--- src/rtl/mdu_issue_if.sv ---
// Bundles the E-stage decode, pipeline control and MDU status signals of the MDU issue controller.
// The controller connects through the slave modport. The pipeline/MDU side connects through the master modport.
interface mdu_issue_if #(
  parameter int CNT_W = 4
);
  logic             e_valid;
  logic             e_md;
  logic             e_div;
  logic             e_mt;
  logic             e_mf;
  logic             flush;
  logic             hold;
  logic             mdu_busy;
  logic             mdu_en;
  logic             stall;
  logic             busy_trk;
  logic [CNT_W-1:0] cnt;
  logic [1:0]       state;
  logic             mismatch;

  modport slave (
    input  e_valid, e_md, e_div, e_mt, e_mf, flush, hold, mdu_busy,
    output mdu_en, stall, busy_trk, cnt, state, mismatch
  );

  modport master (
    output e_valid, e_md, e_div, e_mt, e_mf, flush, hold, mdu_busy,
    input  mdu_en, stall, busy_trk, cnt, state, mismatch
  );
endinterface

--- src/rtl/mdu_issue_ctrl.sv ---
// E-stage issue/interlock controller for the multiply/divide unit.
// It tracks the fixed-latency MDU busy window and stalls the pipeline on HI/LO hazards.
module mdu_issue_ctrl #(
  parameter int MULT_CYCLES = 5,
  parameter int DIV_CYCLES  = 10,
  parameter int CNT_W       = 4
) (
  input  logic        clk,
  input  logic        reset,
  mdu_issue_if.slave  bus
);

  typedef enum logic [1:0] {
    IDLE     = 2'b00,
    MULT_RUN = 2'b01,
    DIV_RUN  = 2'b10
  } state_e;

  localparam logic [CNT_W-1:0] MULT_LOAD = CNT_W'(MULT_CYCLES);
  localparam logic [CNT_W-1:0] DIV_LOAD  = CNT_W'(DIV_CYCLES);
  localparam logic [CNT_W-1:0] CNT_ONE   = CNT_W'(1);

  state_e           state_q, state_d;
  logic [CNT_W-1:0] cnt_q, cnt_d;
  logic             mismatch_q, mismatch_d;

  logic busy_trk;
  logic hilo_op;
  logic issue_op;
  logic hazard;
  logic mdu_en;
  logic stall;

  assign busy_trk = (state_q != IDLE);
  assign hilo_op  = bus.e_md | bus.e_mt | bus.e_mf;
  // mf reads HI/LO directly once the window closes, so it never needs the MDU enable.
  assign issue_op = bus.e_md | bus.e_mt;
  assign hazard   = bus.e_valid & hilo_op & busy_trk;

  // Async reset clears state_q immediately. The explicit reset term also holds the pulses low
  // while reset is active.
  assign stall  = ~reset & hazard & ~bus.flush;
  assign mdu_en = ~reset & bus.e_valid & issue_op & ~busy_trk & ~bus.flush & ~bus.hold;

  always_comb begin
    state_d = state_q;
    cnt_d   = cnt_q;
    unique case (state_q)
      IDLE: begin
        // e_md wins over a simultaneous e_mt. An mt issue writes HI/LO without starting a window.
        if (mdu_en && bus.e_md) begin
          if (bus.e_div) begin
            state_d = DIV_RUN;
            cnt_d   = DIV_LOAD;
          end else begin
            state_d = MULT_RUN;
            cnt_d   = MULT_LOAD;
          end
        end
      end
      MULT_RUN, DIV_RUN: begin
        // The MDU cannot abort, so flush has no effect here. A zero count is treated as done.
        if (cnt_q <= CNT_ONE) begin
          state_d = IDLE;
          cnt_d   = '0;
        end else begin
          cnt_d = cnt_q - CNT_ONE;
        end
      end
      default: begin
        state_d = IDLE;
        cnt_d   = '0;
      end
    endcase
  end

  assign mismatch_d = mismatch_q | (busy_trk != bus.mdu_busy);

  always_ff @(posedge clk or posedge reset) begin
    if (reset) begin
      state_q    <= IDLE;
      cnt_q      <= '0;
      mismatch_q <= 1'b0;
    end else begin
      state_q    <= state_d;
      cnt_q      <= cnt_d;
      mismatch_q <= mismatch_d;
    end
  end

  assign bus.mdu_en   = mdu_en;
  assign bus.stall    = stall;
  assign bus.busy_trk = busy_trk;
  assign bus.cnt      = cnt_q;
  assign bus.state    = state_q;
  assign bus.mismatch = mismatch_q;

endmodule

--- src/flat_wrapper.sv ---
// flat-port wrapper written by rule: the top's interface ports become plain ports
module mdu_issue_ctrl_flat 
#(
  parameter int MULT_CYCLES = 5,
  parameter int DIV_CYCLES  = 10,
  parameter int CNT_W       = 4
)
  (clk, reset, bus_e_valid, bus_e_md, bus_e_div, bus_e_mt, bus_e_mf, bus_flush, bus_hold, bus_mdu_busy, bus_mdu_en, bus_stall, bus_busy_trk, bus_cnt, bus_state, bus_mismatch);
  mdu_issue_if #(.CNT_W(CNT_W)) bus_i ();
  input  logic clk;
  input  logic reset;
  input wire logic [$bits(bus_i.e_valid)-1:0] bus_e_valid;
  input wire logic [$bits(bus_i.e_md)-1:0] bus_e_md;
  input wire logic [$bits(bus_i.e_div)-1:0] bus_e_div;
  input wire logic [$bits(bus_i.e_mt)-1:0] bus_e_mt;
  input wire logic [$bits(bus_i.e_mf)-1:0] bus_e_mf;
  input wire logic [$bits(bus_i.flush)-1:0] bus_flush;
  input wire logic [$bits(bus_i.hold)-1:0] bus_hold;
  input wire logic [$bits(bus_i.mdu_busy)-1:0] bus_mdu_busy;
  output wire logic [$bits(bus_i.mdu_en)-1:0] bus_mdu_en;
  output wire logic [$bits(bus_i.stall)-1:0] bus_stall;
  output wire logic [$bits(bus_i.busy_trk)-1:0] bus_busy_trk;
  output wire logic [$bits(bus_i.cnt)-1:0] bus_cnt;
  output wire logic [$bits(bus_i.state)-1:0] bus_state;
  output wire logic [$bits(bus_i.mismatch)-1:0] bus_mismatch;
  assign bus_i.e_valid = bus_e_valid;
  assign bus_i.e_md = bus_e_md;
  assign bus_i.e_div = bus_e_div;
  assign bus_i.e_mt = bus_e_mt;
  assign bus_i.e_mf = bus_e_mf;
  assign bus_i.flush = bus_flush;
  assign bus_i.hold = bus_hold;
  assign bus_i.mdu_busy = bus_mdu_busy;
  assign bus_mdu_en = bus_i.mdu_en;
  assign bus_stall = bus_i.stall;
  assign bus_busy_trk = bus_i.busy_trk;
  assign bus_cnt = bus_i.cnt;
  assign bus_state = bus_i.state;
  assign bus_mismatch = bus_i.mismatch;
  mdu_issue_ctrl #(.MULT_CYCLES(MULT_CYCLES), .DIV_CYCLES(DIV_CYCLES), .CNT_W(CNT_W)) u_core (.clk(clk), .reset(reset), .bus(bus_i));
endmodule
--- config.mk ---
export PLATFORM = ihp-sg13g2
export DESIGN_NAME = mdu_issue_ctrl_flat
export DESIGN_NICKNAME = d
export VERILOG_FILES = /design/src/rtl/mdu_issue_if.sv /design/src/rtl/mdu_issue_ctrl.sv /design/src/flat_wrapper.sv
export SDC_FILE = /design/constraint.sdc
export NUM_CORES = 1
export LEC_CHECK = 0
export BUFFER_PORTS_ARGS = -buffer_cell sg13g2_buf_2
export CORE_AREA = 24 24 87 90
export DETAILED_ROUTE_END_ITERATION = 6
export DIE_AREA = 0 0 111 114
export SETUP_SLACK_MARGIN = 0.3
export SYNTH_ARGS = -nofsm -noshare
export SYNTH_HDL_FRONTEND = slang
export SYNTH_SLANG_ARGS = --single-unit
--- constraint.sdc ---
create_clock -name clk -period 2 [get_ports clk]
set_clock_uncertainty 0.15 [all_clocks]
set_input_delay 0.2 -clock clk [delete_from_list [all_inputs] [get_ports clk]]
set_output_delay 0.2 -clock clk [all_outputs]
set_load 0.1 [all_outputs]
* Word level (Yosys, flattened, before mapping) *
Index checks and enable logic that the tools add are counted.

word-level totals
  flip-flop bits (word level) = 7
  bits of input ports = 10
  word-level logic and storage cells = 39

cells by class
  add/subtract/negate cells = 1
  magnitude comparators = 1
  eq/ne operators = 5
  multiplexer cells = 8
  bitwise logic cells = 16
  reduce and logical (&&, ||, !) cells = 5

operators by type and width
  kind                                                             count
  2-to-1 mux 4 bit                                                 3
  bitwise AND 1 bit                                                9
  one-hot mux 4 bit (2 select lines)                               1
  2-to-1 mux 2 bit                                                 3
  less-or-equal comparator 4 x 1 -> 1 bit (second input constant)  1
  != test 2 x 1 -> 1 bit (second input constant)                   2
  NOT 1 bit                                                        4
  one-hot mux 2 bit (2 select lines)                               1
  subtractor 4 x 1 -> 4 bit (second input constant)                1
  bitwise OR 1 bit                                                 3
  equality test 2 x 1 -> 1 bit (second input constant)             1
  equality test 2 bit (second input constant)                      1
  logical NOT 2 bit                                                1
  AND reduction 2 bit                                              1
  nonzero test 2 bit                                               1
  OR reduction 2 bit                                               1
  logical AND 1 bit                                                1
  != test 1 bit                                                    1

* Longest topological paths before layout *
Gate-level depths: netlist of the first run.

  depth in word-level cells = 9
  depth in mapped cells = 4
  mapped depth without buffers = 4

* Least setup slack after synthesis of the first run *
No wires, ideal clock.

  path type = reg2out
  start = register u_core.state_q[1], in the netlist u_core.bus.state[1]
  end = output port bus_stall
  arrival time = 1.953 ns
  data required time = 1.650 ns
  slack = -0.303 ns
  stages on the path, launching flop included = 3
  cells stage by stage = dfrbpq_1 nor2_2 nor4_1

between the ends
  cells in the longest elaborated chain, start to end = 4

RTL lines
  item                            RTL line              RTL
  from (decl)                     mdu_issue_ctrl.sv:23  state_e state_q, state_d;
  from (signal assigned)          mdu_issue_ctrl.sv:85  state_q <= state_d;
  nonzero test 2 bit              mdu_issue_ctrl.sv:34  assign busy_trk = (state_q != IDLE);
  bitwise AND 1 bit               mdu_issue_ctrl.sv:38  assign hazard = bus.e_valid & hilo_op & busy_trk;
  bitwise AND 1 bit (2 in a row)  mdu_issue_ctrl.sv:42  assign stall = ~reset & hazard & ~bus.flush;
  to (decl)                       flat_wrapper.sv:21    output wire logic [$bits(bus_i.stall)-1:0] bus_stall;

Every way passes these cells.

* Worst setup path after layout of the first run *
  start = input port reset
  end = output port bus_mdu_en

between the ends
  cells in the longest elaborated chain, start to end = 6

RTL lines
  item                            RTL line              RTL
  from (decl)                     flat_wrapper.sv:11    input logic reset;
  NOT 1 bit                       mdu_issue_ctrl.sv:43  assign mdu_en = ~reset & bus.e_valid & issue_op & ~busy_trk & ~bus.flush & ~bus.hold;
  bitwise AND 1 bit (5 in a row)  mdu_issue_ctrl.sv:43
  to (decl)                       flat_wrapper.sv:20    output wire logic [$bits(bus_i.mdu_en)-1:0] bus_mdu_en;

Every way passes these cells.

==> results of run 1 <==
==> through the flow <==
stage,worst slack [ps],hold slack [ps],instances,utilization [%]
final,654,99.5,74,27.0
after global routing,580,109,74,27.0
after CTS,639,96.2,74,27.0
after detailed placement,638,134,70,26.1
after global placement,685,136,70,26.1
after floorplan,448,179,51,-
==> cells by family (layout without fill, tap and decap cells) <==
kind of cell	count (synthesis)	count (layout)	share of synthesized area (%)
buffers and inverters	3	26	2.05
multiplexers	1	1	2.28
XOR/XNOR	1	1	1.83
AO/OA/AOI/OAI	9	9	11.2
AND/OR/NAND/NOR	30	30	39.5
flip-flops	7	7	43.2
==> registers in the layout, indices dropped and copies added (netlist names) <==
| register | count |
|---|---|
| u_core.bus.cnt | 4 |
| u_core.bus.state | 2 |
| u_core.bus.mismatch | 1 |
==> path summary, 6_finish.rpt <==
check	start	end	cells after the start
min in group asynchronous	reset	u_core.bus.state[0]$_DFFE_PP0P_	2
max	reset	bus_mdu_en	5
max in group asynchronous	reset	u_core.bus.cnt[3]$_DFFE_PP0P_	2
max reg2reg	u_core.bus.cnt[1]$_DFFE_PP0P_	u_core.bus.cnt[1]$_DFFE_PP0P_	4
min	bus_e_div	u_core.bus.state[0]$_DFFE_PP0P_	3
min reg2reg	u_core.bus.mismatch$_DFF_PP0_	u_core.bus.mismatch$_DFF_PP0_	1
==> power by group through the flow <==
stage | logic (uW) | registers [uW] | clock network [uW]
after floorplan | 53.5 | 335 | 0
after global placement | 183 | 247 | 0
after detailed placement | 184 | 248 | 0
after CTS | 184 | 245 | 66.3
after global routing | 193 | 249 | 73.2
final | 182 | 245 | 64.2
==> layer usage <==
layer | up-vias | routed length [um] | global-route usage [%]
Metal1 | 236 | - | -
Metal2 | 204 | 965 | 5.55
Metal3 | 9 | 994 | 3.95
Metal4 | 0 | 30 | 0
Metal5 | - | 0 | 0
==> layout make-up <==
cell class | count | area (sq um)
multi-input cells | 41 | 457
repair buffers | 19 | 172
inverters | 3 | 16.3
clock buffers | 3 | 27.2
clock inverters | 1 | 5.44
flip-flops and latches | 7 | 347
fillers | 269 | 2780
==> worst max-delay path: stages <==
cell and delay (ps):
buf_2 70, inv_1 180, nand2_1 150, nor4_2 150, buf_2 250
==> placed cells by master, fill, tap and decap left out, types with 3 or more instances in the layout <==
cell and instances:
inv_1 4, and3_1 3, dfrbpq_1 5, o21ai_1 6
nor3_1 4, nor2_2 3, buf_2 22
==> flow_metrics.env, run 1 <==
export IMPL_dp_hpwl_mm=1.65
export IMPL_fp_dieH_um=114
export IMPL_syn_nets=61
export IMPL_p_switching_uw=186
export IMPL_num_antenna_cells=0
export IMPL_dr_pass1_iters=4
export IMPL_drt_total_wl_mm=1.99
export IMPL_synth_ff_type="dfrbpq_1"
export IMPL_yosysTopAreaCellShare_pct=43.2
export IMPL_core_area_sq_um=3800
export IMPL_avgRoutedWirePerCell_um=26.9
export IMPL_synthTopCellsByArea="dfrbpq_1, o21ai_1, and3_1, nor3_1, nor2_2"
export IMPL_worst_setup_path_type="in -> out"
export IMPL_reg2reg_slack_ps=990
export IMPL_hold_viol_final=0
export IMPL_overflow=0
export IMPL_finalNetCount=85
export IMPL_drt_iter0_drc=51
export IMPL_route_vias_total=449
export IMPL_comb_power_share_pct=37.1
export IMPL_p_total_uw=491
export IMPL_cts_setup_buffers=0
export IMPL_max_slew_margin_pct=91.1
export IMPL_arrival_ps=1000
export IMPL_die_area_sq_um=12700
export IMPL_critPathRequiredTime_ps=1650
export IMPL_setup_viol=0
export IMPL_drt_drc_violations_left=0
export IMPL_clock_sinks=7
export IMPL_initial_core_util_pct=20.9
export IMPL_pwr_share_clk_pct=13.1
export IMPL_stdcell_area_sq_um=1030
export IMPL_path_max_fanout=8
export IMPL_place_congestion=0.531
export IMPL_min_path_type="in -> reg"
export IMPL_crit_path_end_kind="output port"
export IMPL_pwr_share_seq_pct=49.8
export IMPL_antenna_found_initial=0
export IMPL_clk_latency_ps=150
export IMPL_first_global_vias=475
export IMPL_max_freq_mhz=743
export IMPL_synth_top_area_cell="dfrbpq_1"
export IMPL_place_area_sq_um=992
export IMPL_yosysMostFrequentCell="dfrbpq_1"
export IMPL_cts_root_buf="buf_2"
export IMPL_rsz0062_at_grt="false"
export IMPL_rows=16
export IMPL_cts_made_buffers=3
export IMPL_numPortBuffers=19
export IMPL_netlist_instances=51
export IMPL_syn_to_final_growth_pct=29.0
export IMPL_ant_nets=0
export IMPL_ys_warnings_count=1
export IMPL_grt_max_degree=9
export IMPL_finalCritPeriodShare_pct=67.3
export IMPL_taps=0
export IMPL_drv_fanout=0
export IMPL_grt_pass1_wl_mm=3.07
export IMPL_drive_gt1_share_pct=41.9
export IMPL_ys_ff_latch=7
export IMPL_peakVddDrop_v=0.00100
export IMPL_netlist_area_sq_um=795
export IMPL_drv_cap=0
export IMPL_tns_ps=0
export IMPL_cts_tree="done"
export IMPL_clk_pin_slew_ps=50
export IMPL_switching_share_pct=37.9
export IMPL_io_pins=20
export IMPL_via_per_inst=6.07
export IMPL_period_needed_ps=1350
export IMPL_worstMarginPinSlew_ps=223
export IMPL_p_per_area_nw_per_um2=479
export IMPL_synth_area_per_cell_sq_um=15.6
export IMPL_cts_buffer_depth=2
export IMPL_worst_setup_path_start_kind="input pin"
export IMPL_synth_distinct_cells=22
export IMPL_dieWidth_um=111
export IMPL_slew_viol_final=0
export IMPL_internal_power_uw=305
export IMPL_cts_hold_buf=0
export IMPL_p_leak_uw=0.177
export IMPL_htree_num_levels=1
export IMPL_synth_commonest_cells="dfrbpq_1, o21ai_1, nor3_1"
export IMPL_grt_total_usage_pct=2.33
export IMPL_ys_seq_area_share_pct=43.2
export IMPL_post_cts_resized=0
export IMPL_status="finished, final reports clean"
Power figures use the tool's default switching activity.
==> inputs of run 2 (changes only) <==
Clock period 2 ns to 1.3 ns, I/O delays scaled along.
==> flow_metrics.env, run 2 (synthesis gave the netlist of run 1 again) <==
export IMPL_metal3WireLength_um=988
export IMPL_cts_tree="done"
export IMPL_drv_cap=0
export IMPL_setup_viol=0
export IMPL_cts_root_buf="buf_2"
export IMPL_htree_num_levels=1
export IMPL_path_max_fanout=4
export IMPL_critPathRequiredTime_ps=1020
export IMPL_p_total_uw=783
export IMPL_drt_iter0_drc=54
export IMPL_min_path_type="in -> reg"
export IMPL_cts_hold_buf=0
export IMPL_rows=16
export IMPL_comb_power_share_pct=37.5
export IMPL_place_ws_ps=247
export IMPL_dieWidth_um=111
export IMPL_p_switching_uw=297
export IMPL_cts_made_buffers=3
export IMPL_num_antenna_cells=0
export IMPL_p_leak_uw=0.166
export IMPL_wl_metal4_um=69
export IMPL_period_needed_ps=1120
export IMPL_slew_viol_final=0
export IMPL_fp_dieH_um=114
export IMPL_worst_setup_path_type="reg -> out"
export IMPL_io_pins=20
export IMPL_final_common_cell="buf_2"
export IMPL_fin_cells=90
export IMPL_grt_max_degree=8
export IMPL_pwr_share_clk_pct=13.2
export IMPL_overflow=0
export IMPL_crit_path_end_kind="output port"
export IMPL_numPortBuffers=19
export IMPL_place_congestion=0.529
export IMPL_cts_buffer_depth=2
export IMPL_p_per_area_nw_per_um2=624
export IMPL_internal_power_uw=485
export IMPL_pwr_share_seq_pct=49.4
export IMPL_grt_pass1_wl_mm=3.33
export IMPL_dp_hpwl_mm=1.59
export IMPL_arrival_ps=840
export IMPL_drt_total_wl_mm=2.36
export IMPL_taps=0
export IMPL_metal2_length_mm=1.30
export IMPL_timing_final_ws_setup_ps=181
export IMPL_drive_gt1_share_pct=45.6
export IMPL_antenna_found_initial=0
export IMPL_max_freq_mhz=893
export IMPL_finalCritPeriodShare_pct=86.1
export IMPL_hold_viol_final=0
export IMPL_clock_sinks=7
export IMPL_peakVddDrop_v=0.00169
export IMPL_worstMarginPinSlew_ps=217
export IMPL_finalNetCount=101
export IMPL_largest_reg_flops=4
export IMPL_first_global_vias=496
export IMPL_die_area_sq_um=12700
export IMPL_initial_core_util_pct=20.9
export IMPL_worst_setup_path_start_kind="flop"
export IMPL_rsz0062_at_grt="true"
export IMPL_drv_fanout=0
export IMPL_drt_drc_violations_left=0
export IMPL_dp_cells=71
export IMPL_status="finished, final reports clean"
export IMPL_dr_pass1_iters=4
export IMPL_final_cell_mix="buf_2, buf_1, o21ai_1, dfrbpq_2"
export IMPL_core_area_sq_um=3800
export IMPL_max_slew_margin_pct=91.3
export IMPL_ant_nets=0
export IMPL_route_vias_total=506
export IMPL_avgRoutedWirePerCell_um=26.2
export IMPL_grt_total_usage_pct=2.48
export IMPL_switching_share_pct=38.0
export IMPL_clk_latency_ps=160
export IMPL_clk_pin_slew_ps=50
export IMPL_via_per_inst=5.62
export IMPL_syn_to_final_growth_pct=57.8
==> run 2: layer usage <==
| layer | global-route usage, % | vias up | share of wire, % |
|---|---|---|---|
| Metal1 | - | 268 | - |
| Metal2 | 6.21 | 220 | 55 |
| Metal3 | 4.01 | 18 | 42 |
| Metal4 | 0 | 0 | 2.9 |
| Metal5 | 0 | - | 0 |
==> run 2: metrics by stage <==
step	utilization [%]	TNS, ps	hold slack, ps	area [sq um]
after detailed placement	26.5	0	128	1010
after CTS	30.7	0	28.4	1170
after global routing	33.0	0	30.3	1250
final	33.0	0	32.4	1250
after global placement	26.5	0	125	1010
after floorplan	-	-373	109	829
==> run 2: what timing repair did <==
item | in CTS | in global routing
setup buffers | 8 | 7
pin swaps | 4 | 4
endpoints found under the setup margin | 4 | 9
gates resized for setup | 8 | 7
==> run 2: final timing paths <==
kind	start	end	slack, ps	cells after the start
setup reg to reg	u_core.bus.state[1]$_DFFE_PP0P_	u_core.bus.cnt[1]$_DFFE_PP0P_	260	6
min in group asynchronous	reset	u_core.bus.state[1]$_DFFE_PP0P_	280	3
hold / removal	bus_e_div	u_core.bus.state[0]$_DFFE_PP0P_	30	3
hold reg to reg	u_core.bus.mismatch$_DFF_PP0_	u_core.bus.mismatch$_DFF_PP0_	140	1
setup / recovery	u_core.bus.state[1]$_DFFE_PP0P_	bus_mdu_en	180	4
max in group asynchronous	reset	u_core.bus.cnt[2]$_DFFE_PP0P_	690	3
==> run 2: power by group through the flow <==
stage	combinational, uW	clock, uW	sequential (uW)
after floorplan	80.8	0	525
after global placement	285	0	390
after detailed placement	285	0	389
after CTS	293	104	385
after global routing	311	115	393
final	293	103	387
==> run 2: worst max-delay path: stages, from the launching register on <==
cell and delay, ps:
dfrbpq_2 200, nor2_2 100, o21ai_1 90, nor4_2 140, buf_8 150
==> run 2: layout make-up <==
class | count | area, sq um
multi-input combinational | 41 | 464
sequential | 7 | 354
inverter | 3 | 21.8
fill | 267 | 2550
timing repair buffer | 35 | 381
clock buffer | 3 | 27.2
clock inverter | 1 | 5.44
